===== config.mk =====
export PLATFORM = ihp-sg13g2
export DESIGN_NAME = result_bcd_converter
export DESIGN_NICKNAME = d
export VERILOG_FILES = /design/src/rtl/result_bcd_converter.sv
export SDC_FILE = /design/constraint.sdc
export NUM_CORES = 1
export LEC_CHECK = 0
export ABC_AREA = 1
export BUFFER_PORTS_ARGS = -buffer_cell sg13g2_buf_4
export CAP_MARGIN = 30
export CORE_AREA = 22 22 170 173
export DETAILED_ROUTE_END_ITERATION = 8
export DIE_AREA = 0 0 192 195
export PLACE_DENSITY = 0.78
export SLEW_MARGIN = 20
export SYNTH_ARGS = -nofsm -noshare
export SYNTH_HDL_FRONTEND = slang
export SYNTH_SLANG_ARGS = --single-unit

===== constraint.sdc =====
create_clock -name clk -period 2.5 [get_ports clk]
set_input_delay 0.375 -clock clk [delete_from_list [all_inputs] [get_ports clk]]
set_output_delay 0.375 -clock clk [all_outputs]
set_load 0.01 [all_outputs]

===== src/rtl/result_bcd_converter.sv =====
// Sequential binary-to-BCD converter (double dabble, one bit per clock) with valid/ready on both sides.
// Optional leading-zero mask output enabled by defining RESULT_BCD_BLANK_EN.
module result_bcd_converter #(
  parameter int WIDTH  = 32,
  parameter int DIGITS = 10
) (
  input  logic                  clk,
  input  logic                  rst,
  input  logic [WIDTH-1:0]      in_data,
  input  logic                  in_valid,
  output logic                  in_ready,
  output logic [4*DIGITS-1:0]   bcd,
  output logic                  out_valid,
  input  logic                  out_ready,
  output logic                  busy
`ifdef RESULT_BCD_BLANK_EN
  ,
  output logic [DIGITS-1:0]     blank
`endif
);

  localparam int BCD_W      = 4 * DIGITS;
  localparam int CNT_W      = $clog2(WIDTH + 1);
  localparam int MIN_DIGITS = (WIDTH * 30103 + 99999) / 100000;

  generate
    if (DIGITS < MIN_DIGITS) begin : g_digits_check
      $error("result_bcd_converter: DIGITS=%0d too small for WIDTH=%0d (need %0d)",
             DIGITS, WIDTH, MIN_DIGITS);
    end
  endgenerate

  typedef enum logic [1:0] {IDLE, SHIFT, DONE} state_t;

  state_t             state;
  logic [WIDTH-1:0]   bin;
  logic [BCD_W-1:0]   scratch;
  logic [BCD_W-1:0]   corrected;
  logic [BCD_W-1:0]   next_scratch;
  logic [CNT_W-1:0]   cnt;

  // Digits 5..9 become 8..12, so the 4-bit add never wraps.
  function automatic logic [3:0] add3(input logic [3:0] d);
    return (d >= 4'd5) ? d + 4'd3 : d;
  endfunction

  function automatic logic [BCD_W-1:0] correct_all(input logic [BCD_W-1:0] s);
    logic [BCD_W-1:0] r;
    r = s;
    for (int i = 0; i < DIGITS; i++) r[4*i +: 4] = add3(s[4*i +: 4]);
    return r;
  endfunction

`ifdef RESULT_BCD_BLANK_EN
  // Digit 0 is never blanked so a zero result still shows one "0".
  function automatic logic [DIGITS-1:0] lead_blank(input logic [BCD_W-1:0] v);
    logic [DIGITS-1:0] m;
    logic              seen;
    m    = '0;
    seen = 1'b0;
    for (int i = DIGITS - 1; i >= 1; i--) begin
      if (v[4*i +: 4] != 4'd0) seen = 1'b1;
      m[i] = !seen;
    end
    return m;
  endfunction
`endif

  always_comb begin
    corrected    = correct_all(scratch);
    next_scratch = BCD_W'({corrected, bin[WIDTH-1]});
  end

  always_ff @(posedge clk) begin
    if (rst) begin
      state     <= IDLE;
      in_ready  <= 1'b1;
      out_valid <= 1'b0;
      busy      <= 1'b0;
      bin       <= '0;
      scratch   <= '0;
      cnt       <= '0;
      bcd       <= '0;
`ifdef RESULT_BCD_BLANK_EN
      blank     <= '0;
`endif
    end else begin
      case (state)
        IDLE: begin
          if (in_valid) begin
            bin      <= in_data;
            scratch  <= '0;
            cnt      <= '0;
            state    <= SHIFT;
            in_ready <= 1'b0;
            busy     <= 1'b1;
          end
        end
        SHIFT: begin
          scratch <= next_scratch;
          bin     <= {bin[WIDTH-2:0], 1'b0};
          cnt     <= cnt + 1'b1;
          if (cnt == CNT_W'(WIDTH - 1)) begin
            state     <= DONE;
            busy      <= 1'b0;
            out_valid <= 1'b1;
            bcd       <= next_scratch;
`ifdef RESULT_BCD_BLANK_EN
            blank     <= lead_blank(next_scratch);
`endif
          end
        end
        DONE: begin
          if (out_ready) begin
            state     <= IDLE;
            out_valid <= 1'b0;
            in_ready  <= 1'b1;
          end
        end
        default: begin
          state     <= IDLE;
          in_ready  <= 1'b1;
          out_valid <= 1'b0;
          busy      <= 1'b0;
        end
      endcase
    end
  end

endmodule


# ---- Word level (Yosys, flattened, before mapping)
# Cells that the tools add are included.
dict set report op_classes {
  add_sub_neg 11
  multipliers 0
  div 0
  magnitude_cmp 10
  eq_ne 6
  shifts 0
  muxes 29
  bitwise_logic 3
  n_reduce_logical 8
}
# op count
set ops {}
lappend ops {{one-hot mux 40 bit (2 select lines)} 1}
lappend ops {{one-hot mux 32 bit (2 select lines)} 1}
lappend ops {{>= comparator 4 x 3 -> 1 bit, second input constant} 10}
lappend ops {{2-to-1 mux 40 bit} 1}
lappend ops {{adder 4 x 2 -> 4 bit, second input constant} 9}
lappend ops {{2-to-1 mux 4 bit} 9}
lappend ops {{2-to-1 mux 32 bit} 1}
lappend ops {{one-hot mux 6 bit (2 select lines)} 1}
lappend ops {{AND reduction 3 bit} 4}
lappend ops {{one-hot mux 1 bit (3 select lines)} 3}
lappend ops {{adder 6 x 1 -> 6 bit, second input constant} 1}
lappend ops {{equality test 6 x 5 -> 1 bit, second input constant} 1}
lappend ops {{2-to-1 mux 1 bit} 6}
lappend ops {{2-to-1 mux 2 bit} 3}
lappend ops {{2-to-1 mux 6 bit} 1}
lappend ops {{!= test 2 bit, second input constant} 3}
lappend ops {{one-hot mux 2 bit (3 select lines)} 1}
lappend ops {{AND reduction 2 bit} 2}
lappend ops {{adder 3 x 2 -> 3 bit, second input constant} 1}
lappend ops {{2-to-1 mux 3 bit} 1}
lappend ops {{NOT 1 bit} 3}
lappend ops {{equality test 2 x 1 -> 1 bit, second input constant} 1}
lappend ops {{equality test 2 bit, second input constant} 1}
lappend ops {{logical NOT 2 bit} 1}
lappend ops {{nonzero test 2 bit} 1}
dict set report word_totals {
  ff_bits 123
  latch_bits 0
  mem_bits_rw 0
  rom_bits 0
  inputBits 36
  output_inout_bits 43
  wordCells 75
  n_memories 0
}

# ---- Depth between registers and ports, before layout
# Gate-level depths: netlist of the first run.
dict set report logic_depth {
  word_depth 3
  ltp_mapped 10
  mapped_depth_nobuf 9
}

# ---- Worst setup path before layout of the first run
# Ideal clock, no wire load.
dict set report synth_path {
  kind {flip-flop to flip-flop}
  start {register cnt[0]}
  end {register bcd[23]}
  setup_time_ns 0.131
  t_arrival_ns 0.908
  required_ns 2.369
  slack_ns 1.461
  stages_incl_launch_ff 10
  path_buffers 2
  period_less_slack_ns 1.039
  cell_sequence {dfrbpq_1 > nand2_2 > nor2b_2 > nand3_1 > nor3_2 > buf_8 > inv_16 > buf_16 > nor2_1 > nor3_2}
}
dict set report synth_between {
  elab_chain_len 2
}
# item line_no
set synth_rtl {}
lappend synth_rtl {{start: declaration} 40} ;# logic [CNT_W-1:0] cnt;
lappend synth_rtl {{start signal: assignment} 102} ;# cnt <= cnt + 1'b1;
lappend synth_rtl {{equality test 6 x 5 -> 1 bit} 103} ;# if (cnt == CNT_W'(WIDTH - 1)) begin
lappend synth_rtl {{AND reduction 2 bit (no line)} -}
lappend synth_rtl {{end signal: assignment} 107} ;# bcd <= next_scratch;
lappend synth_rtl {{end: declaration} 12} ;# output logic [4*DIGITS-1:0] bcd,
# No other way between the ends.
# A chain may end at the register's enable or synchronous reset.

# ---- Final worst setup path of the first run
dict set report layout_path {
  start {register state[0]}
  end {register bcd[6]}
}
dict set report layout_between {
  elab_chain_len 2
}
# item line_no
set layout_rtl {}
lappend layout_rtl {{start: declaration} 35} ;# state_t state;
lappend layout_rtl {{start signal: assignment} 76} ;# state <= IDLE;
lappend layout_rtl {{start signal: assignment} 94} ;# state <= SHIFT;
lappend layout_rtl {{start signal: assignment} 104} ;# state <= DONE;
lappend layout_rtl {{equality test 2 x 1 -> 1 bit} 88} ;# case (state)
lappend layout_rtl {{AND reduction 2 bit (no line)} -}
# No other way between the ends.

==> flow_summary_export.csv, run 1 <==
group,metric,value,unit
timing,fin_tns_setup,0,ps
placed_design,dp_cells,940,
clocking,ctsResizeCount,0,
setup_path,rrSetupSlack,550,ps
clocking,clk_latency,370,ps
timing,hold_violations,0,
worst_hold_path,hold_class,"in2reg",
flow_run,drv_cap,0,
timing,setup_viol,0,
floorplanning,dieArea,37440,µm²
setup_path,cp.arrival,2190,ps
setup_path,cp-start-kind,"flop",
synth,synth.distinct_cells,25,
final_layout,num_antenna_cells,0,
clocking,htreeDepth,5,
pwr,power-per-cell-area,371.9,nW/µm²
final_layout,multi_input_area,4801,µm²
floorplanning,io_pins,79,
final_layout,area_growth,30.05,%
final_layout,n_fill_cell,1051,
placed_design,io_buffer_count,78,
timing,min_period,1947,ps
setup_path,worst-setup-path-type,"reg2reg",
routing,viasPerCell,5.169,
routing,detail_route.wl_per_cell,19.82,µm
global_routing,grt_use_total,7.319,%
timing,slew_violations,0,
timing,fin_crit_sh,77.88,%
clocking,cts_tree,"built",
final_layout,nets,1027,
pwr,peakVddDrop,8191,µV
final_layout,finish.utilization,69.18,%
setup_path,endpoint_kind,"flop",
final_layout,layout-drive-gt1-share,21.33,%
clocking,postCtsSetupRepairBufs,0,
clocking,cts-root-buf,"buf_8",
timing,drv_fanout,1,
setup_path,slowest_stage,"nor3_2",
synth,syn-mean-instance-area,16.04,µm²
setup_path,crit_start,"state[0]$_SDFFE_PP0P_",
routing,post-route-drc-count,0,
outcome,violations,"fanout limit",
floorplanning,start_util,53.20,%
timing,fmax,513.6,MHz
synth,synthTopCellsByArea,"dfrbpq_1, a21oi_1, nand2_1",
synth,synth.largest_area_cell,"dfrbpq_1",
routing,drt-initial-drc-count,239,
synth,synth_seq_cells,123,
floorplanning,taps,0,
placed_design,gp_congestion,0.5184,
pwr,leakage,520.9,nW
floorplanning,core_area,21790,µm²
clocking,clk_pin_slew,20,ps
synth,synth_common_cells,"nand2_1, dfrbpq_1, a21oi_1",
clocking,numCtsBuffers,49,
clocking,clock_sinks,123,
setup_path,crit_chain,"inv_1, nor2_1, inv_1, nor3_2, buf_2, buf_1, buf_1, nor2_1, nor3_2",
global_routing,antenna_found_initial,0,
worst_hold_path,hold_start,"rst",
final_layout,final_cells,994,
synth,syn_area,11590,µm²
outcome,outcome,"finished, violations left",
synth,ys_warn_count,1,
setup_path,path_max_fanout,8,
setup_path,cp.required,2740,ps
floorplanning,dieWidth,192,µm
routing,drt-total-wl,19700,µm
synth,ys_seq_area_share,51.97,%
clocking,postCtsHoldBufs,0,
timing,worst_slew_pin_slew,491.3,ps
timing,timing.final.ws_setup,553.0,ps
global_routing,grt-ovfl-total,0,
global_routing,grt_pass1_vias,5458,
timing,rsz0062_at_grt,"no",
floorplanning,fp.dieH,195,µm
global_routing,grt_max_degree,17,
timing,skew,11.12,ps
placed_design,hpwl,14720,µm
global_routing,grt_pass1_wl,32320,µm
placed_design,pre_cts_slack,605.4,ps
synth,ys.flop_type,"dfrbpq_1",
setup_path,r2r_start,"state[0]$_SDFFE_PP0P_",
final_layout,seq_area,6026,µm²
routing,ant_nets,0,
setup_path,max_stage_delay,430,ps
timing,relSlewSlack,80.41,%
synth,yosysMostFrequentCell,"nand2_1",
floorplanning,fp-row-count,39,
routing,vias,5138,
routing,drt-pass1-iter-count,4,
synth,synthCells,723,
clocking,ctsLongestPathBuffers,3,
synth,synth_top_cell_area_share,51.97,%
final cells by class:
cell class / instances / area share [%]
Sequential cell: 123 / 39.96
Multi-Input combinational cell: 515 / 31.84
Timing Repair Buffer: 140 / 10.51
Clock buffer: 49 / 9.976
Tie cell: 123 / 5.921
Inverter: 39 / 1.613
Clock inverter: 5 / 0.1805
power by group:
part / switching, mW / internal (mW)
clock: 0.747 / 1.90
combinational: 0.133 / 0.0775
sequential: 0.0202 / 2.73
total: 0.900 / 4.71
worst max-delay path: cells and delay by family (launching register included):
kind	cells	cell delay (ps)
buf+inv	5	830
flops	1	190
simple gates	4	800
path summary, 6_finish.rpt:
path / endpoint / cells past startpoint
max: bcd[6]$_SDFFE_PP0P_ / 9
min: bcd[18]$_SDFFE_PP0P_ / 2
max reg2reg: bcd[6]$_SDFFE_PP0P_ / 9
min reg2reg: cnt[2]$_SDFFE_PP0P_ / 2
kinds of logic after synthesis:
family	share of synthesized area (%)
buffers and inverters	6.557
other	0.06260
and+or+nand+nor	26.64
AOI/OAI and AO/OA	12.39
xor gates and xnor gates	2.379
DFF	51.97
per-layer routing:
layer	GRT usage [%]	wire (µm)
Metal4	0	233
Metal3	11.37	8592
Metal5	0	3
Metal2	18.66	10880
state kept, by name (all words and copies together) (netlist names):
register and flops:
in_ready 1, busy 1, bin 32, state 2
scratch 40, cnt 6, out_valid 1, bcd 40
cell usage in the layout, fill, tap and decap left out, types with 41 or more instances in the layout:
master,netlist,routed
buf_1,24,61
nor2b_1,41,41
dfrbpq_1,123,123
nor2_1,53,53
buf_4,0,78
inv_1,37,42
a21oi_1,121,121
nand2_1,144,144
tiehi,1,123
nor3_2,41,41
through the flow:
step	power (mW)	hold slack, ps	instance area, µm²
2_1_floorplan	2.900	264.6	12480
3_3_place_gp	2.972	276.5	13550
3_5_place_dp	2.977	282.7	13550
4_1_cts	5.640	160.3	15080
5_1_grt	5.771	154.4	15080
6_report	5.608	181.8	15080
Note: power is estimated with default switching activity, not from simulation.
==> run 2: changes to the inputs <==
clock period = 1.9 ns   (was 2.5 ns; I/O delays follow)
==> flow_summary_export.csv, run 2 (synthesis gave the netlist of run 1 again) <==
group,metric,value,unit
timing,fmax,616.2,MHz
final_layout,nets,1029,
global_routing,grt_use_total,7.387,%
floorplanning,io_pins,79,
worst_hold_path,hold_class,"in2reg",
routing,viasPerCell,5.216,
timing,fin_tns_setup,0,ps
setup_path,path_max_fanout,8,
final_layout,layout-drive-gt1-share,21.49,%
timing,holdWs,93.19,ps
global_routing,antenna_found_initial,0,
setup_path,endpoint_kind,"flop",
timing,rsz0062_at_grt,"no",
routing,vias,5195,
pwr,sw_frac_of_total,15.86,%
timing,worst_slew_pin_slew,325.7,ps
clocking,ctsLongestPathBuffers,3,
outcome,violations,"fanout limit",
floorplanning,dieArea,37440,µm²
timing,setup_viol,0,
global_routing,grt_pass1_vias,5506,
floorplanning,start_util,53.20,%
timing,skew,5.871,ps
global_routing,grt_max_degree,17,
setup_path,worst-setup-path-type,"reg2reg",
timing,drv_fanout,1,
routing,drt-initial-drc-count,240,
final_layout,most-common-layout-cells,"nand2_1, dfrbpq_1, tiehi, a21oi_1, buf_4",
setup_path,cp.arrival,1860,ps
floorplanning,dieWidth,192,µm
pwr,p_int,6.193,mW
routing,post-route-drc-count,0,
pwr,pwr-share-clk,47.1,%
placed_design,hpwl,14920,µm
floorplanning,fp.dieH,195,µm
timing,slew_violations,0,
global_routing,grt-ovfl-total,0,
routing,detail_route.wl_per_cell,19.79,µm
clocking,cts_tree,"built",
pwr,leakage,518.8,nW
final_layout,layout_commonest_cell,"nand2_1",
placed_design,io_buffer_count,78,
final_layout,reg.largest.list,"bcd: 40 flops, scratch: 40 flops, bin: 32 flops",
routing,ant_nets,0,
pwr,peakVddDrop,12120,µV
floorplanning,taps,0,
flow_run,drv_cap,0,
final_layout,area_growth,30.20,%
final_layout,num_antenna_cells,0,
routing,drt-total-wl,19710,µm
clocking,postCtsHoldBufs,0,
clocking,numCtsBuffers,49,
pwr,power-per-cell-area,487.6,nW/µm²
global_routing,grt_pass1_wl,32770,µm
clocking,clk_pin_slew,20,ps
setup_path,cp.required,2140,ps
clocking,cts-root-buf,"buf_8",
final_layout,n_fill_cell,1057,
setup_path,rrSetupSlack,280,ps
floorplanning,core_area,21790,µm²
clocking,clock_sinks,123,
outcome,outcome,"finished, violations left",
floorplanning,fp-row-count,39,
pwr,seq_power_share,49.2,%
clocking,ctsResizeCount,0,
placed_design,gp_congestion,0.5175,
clocking,htreeDepth,5,
routing,drt-pass1-iter-count,4,
pwr,comb_power_share,3.8,%
timing,fin_crit_sh,85.41,%
timing,relSlewSlack,87.01,%
clocking,clk_latency,370,ps
pwr,p_sw,1.167,mW
final_layout,finish.utilization,69.26,%
timing,min_period,1623,ps
clocking,postCtsSetupRepairBufs,0,
setup_path,cp-start-kind,"flop",
timing,hold_violations,0,
==> run 2: changes by cell type in the layout (fill, tap and decap cells not counted) <==
cell | previous run | this run
buf_2 | 1 | 3
==> run 2: worst paths after layout <==
check / startpoint / endpoint / cells after the start
worst min-delay path: rst / scratch[13]$_SDFFE_PP0P_ / 2
worst max register to register: state[0]$_SDFFE_PP0P_ / bcd[14]$_SDFFE_PP0P_ / 8
worst min register to register: cnt[2]$_SDFFE_PP0P_ / cnt[2]$_SDFFE_PP0P_ / 2
worst max-delay path: state[0]$_SDFFE_PP0P_ / bcd[14]$_SDFFE_PP0P_ / 8
==> run 2: power by group through the flow <==
stage	registers [mW]	logic (mW)	clock network, mW
global route	3.62	0.315	3.64
finish	3.62	0.277	3.46
CTS	3.62	0.273	3.50
detailed placement	3.65	0.271	0
floorplan	3.64	0.179	0
global placement	3.64	0.269	0
==> run 2: per-stage QoR <==
stage	worst slack [ps]	instances	instance area [µm²]	power, mW
6_report	277.2	996	15100	7.361
5_1_grt	98.89	996	15100	7.579
4_1_cts	273.3	996	15100	7.394
3_5_place_dp	281.9	942	13560	3.918
3_3_place_gp	305.8	942	13560	3.913
2_1_floorplan	861.0	845	12480	3.816
==> run 2: area by class of cell <==
| type | instances | area, µm² | area share, % |
|---|---|---|---|
| inverters | 39 | 243.1 | 1.611 |
| tie cells | 123 | 892.7 | 5.913 |
| clock inverters | 5 | 27.22 | 0.1803 |
| repair buffers | 142 | 1602 | 10.61 |
| flip-flops and latches | 123 | 6026 | 39.92 |
| multi-input cells | 515 | 4801 | 31.80 |
| clock buffers | 49 | 1504 | 9.964 |
==> run 2: routing by layer <==
metal / vias to the layer above / GRT usage, % / routed length [µm]
Metal4: 0 / 0.03524 / 377
Metal2: 2246 / 18.90 / 10740
Metal3: 76 / 11.39 / 8590
Metal1: 2873 / - / -
Metal5: - / 0 / 0
==> run 2: critical path: stages (launching register included) <==
cell      delay [ps]
dfrbpq_1         200
inv_1             50
nor2_1           160
inv_1            150
nor3_2           310
buf_1            250
buf_1            220
nor2_1            90
nor3_2            80
==> run 3: changes to the inputs <==
CORE_AREA = 22 22 155 190   (was 22 22 170 173)
DIE_AREA = 0 0 177 212   (was 0 0 192 195)
MAX_ROUTING_LAYER = Metal4   (was not set)
==> flow_summary_export.csv, run 3 (synthesis gave the netlist of run 1 again) <==
group,metric,value,unit
outcome,outcome,"finished, violations left",
outcome,violations,"fanout limit",
timing,slew_violations,0,
final_layout,most-common-layout-cells,"nand2_1, dfrbpq_1, tiehi, a21oi_1, buf_4",
routing,detail_route.wl_per_cell,19.71,µm
clocking,clock_sinks,123,
setup_path,cp_top_family,"buffers and inverters",
clocking,postCtsSetupRepairBufs,0,
setup_path,cp.arrival,1810,ps
setup_path,crit_chain,"nand2_2, nor2b_2, nand3_1, nor3_2, buf_1, buf_1, buf_1, nor2_1, nor3_2",
final_layout,n_fill_cell,1063,
clocking,htreeDepth,5,
final_layout,nets,1028,
global_routing,grt_pass1_wl,32700,µm
timing,setup_viol,0,
timing,skew,3.914,ps
routing,ant_nets,0,
timing,rsz0062_at_grt,"no",
clocking,cts-root-buf,"buf_8",
timing,fin_crit_sh,83.14,%
setup_path,max_stage_delay,230,ps
routing,drt-total-wl,19610,µm
routing,drt-pass1-iter-count,4,
setup_path,cp.required,2130,ps
final_layout,layout_commonest_cell,"nand2_1",
pwr,leakage,536.9,nW
timing,fmax,633.1,MHz
setup_path,cp_common_cell,"buf_1",
floorplanning,core_area,22030,µm²
clocking,ctsResizeCount,0,
global_routing,grt-ovfl-total,0,
clocking,cts_tree,"built",
final_layout,area_growth,30.14,%
clocking,postCtsHoldBufs,0,
routing,drt-initial-drc-count,172,
clocking,clk_latency,360,ps
global_routing,grt_pass1_vias,5425,
floorplanning,dieWidth,177,µm
floorplanning,io_pins,79,
setup_path,endpoint_kind,"flop",
setup_path,cp-start-kind,"flop",
placed_design,dp_cells,941,
timing,relSlewSlack,90.27,%
setup_path,worst-setup-path-type,"reg2reg",
timing,drv_fanout,1,
final_layout,num_antenna_cells,0,
clocking,clk_pin_slew,20,ps
floorplanning,start_util,52.62,%
routing,viasPerCell,5.115,
setup_path,crit_buf_inv,3,
pwr,peakVddDrop,18880,µV
setup_path,path_max_fanout,8,
timing,hold_violations,0,
timing,fin_tns_setup,0,ps
clocking,ctsLongestPathBuffers,3,
floorplanning,dieArea,37520,µm²
global_routing,grt_max_degree,17,
flow_run,drv_cap,0,
placed_design,gp_congestion,0.6473,
global_routing,antenna_found_initial,0,
final_layout,final_cells,995,
timing,worst_slew_pin_slew,243.9,ps
clocking,numCtsBuffers,49,
timing,min_period,1580,ps
final_layout,reg.largest.list,"bcd: 40 flops, scratch: 40 flops, bin: 32 flops",
floorplanning,fp.dieH,212,µm
floorplanning,taps,0,
placed_design,hpwl,14770,µm
global_routing,grt_use_total,10.22,%
pwr,power-per-cell-area,486.6,nW/µm²
placed_design,io_buffer_count,78,
routing,vias,5089,
routing,post-route-drc-count,0,
floorplanning,fp-row-count,44,
setup_path,slowest_stage,"buf_1",
worst_hold_path,hold_class,"in2reg",
final_layout,layout-drive-gt1-share,21.51,%
-- run 3: worst reg2reg max path: cells and delay by family (launching register included) --
kind                   cells  stage delay [ps]
flip-flops                 1              210
AND/OR/NAND/NOR            6              590
buffers and inverters      3              660
-- run 3: worst paths after layout --
path | start | to | slack (ps) | depth (start not counted)
max | cnt[0]$_SDFFE_PP0P_ | bcd[25]$_SDFFE_PP0P_ | 320 | 9
min | rst | bcd[5]$_SDFFE_PP0P_ | 120 | 2
max reg2reg | cnt[0]$_SDFFE_PP0P_ | bcd[25]$_SDFFE_PP0P_ | 320 | 9
min reg2reg | state[0]$_SDFFE_PP0P_ | busy$_SDFFE_PP0P_ | 280 | 1
-- run 3: metrics by stage --
| stage | hold slack, ps | utilization [%] | cell area (µm²) | power [mW] | setup slack (ps) |
|---|---|---|---|---|---|
| after floorplan | 264.6 | - | 12480 | 3.816 | 861.0 |
| after global placement | 276.0 | 61.53 | 13560 | 3.912 | 379.7 |
| after detailed placement | 277.5 | 61.53 | 13560 | 3.918 | 322.8 |
| after CTS | 95.51 | 68.48 | 15090 | 7.378 | 311.5 |
| after global routing | 92.42 | 68.48 | 15090 | 7.555 | 171.4 |
| final | 115.6 | 68.48 | 15090 | 7.342 | 320.4 |
-- run 3: cell type report --
cell class | instances | area, µm² | share of cell area [%]
clock inverter | 5 | 27.22 | 0.1804
tie | 123 | 892.7 | 5.916
inverter | 39 | 243.1 | 1.611
clock buffer | 49 | 1504 | 9.969
sequential | 123 | 6026 | 39.93
timing repair buffer | 141 | 1595 | 10.57
multi-input combinational | 515 | 4801 | 31.82
-- run 3: power breakdown --
part / internal [mW] / switching [mW]
Clock: 2.50 / 0.948
Combinational: 0.102 / 0.176
Sequential: 3.59 / 0.0265
-- run 3: metal layers --
metal | share of wire (%) | track usage (%) | wire length, µm | up-vias
Metal5 | 0 | - | 0 | -
Metal4 | 1.4 | 0 | 271 | 0
Metal3 | 42 | 11.14 | 8274 | 58
Metal2 | 56 | 19.27 | 11060 | 2157
Metal1 | - | - | - | 2874
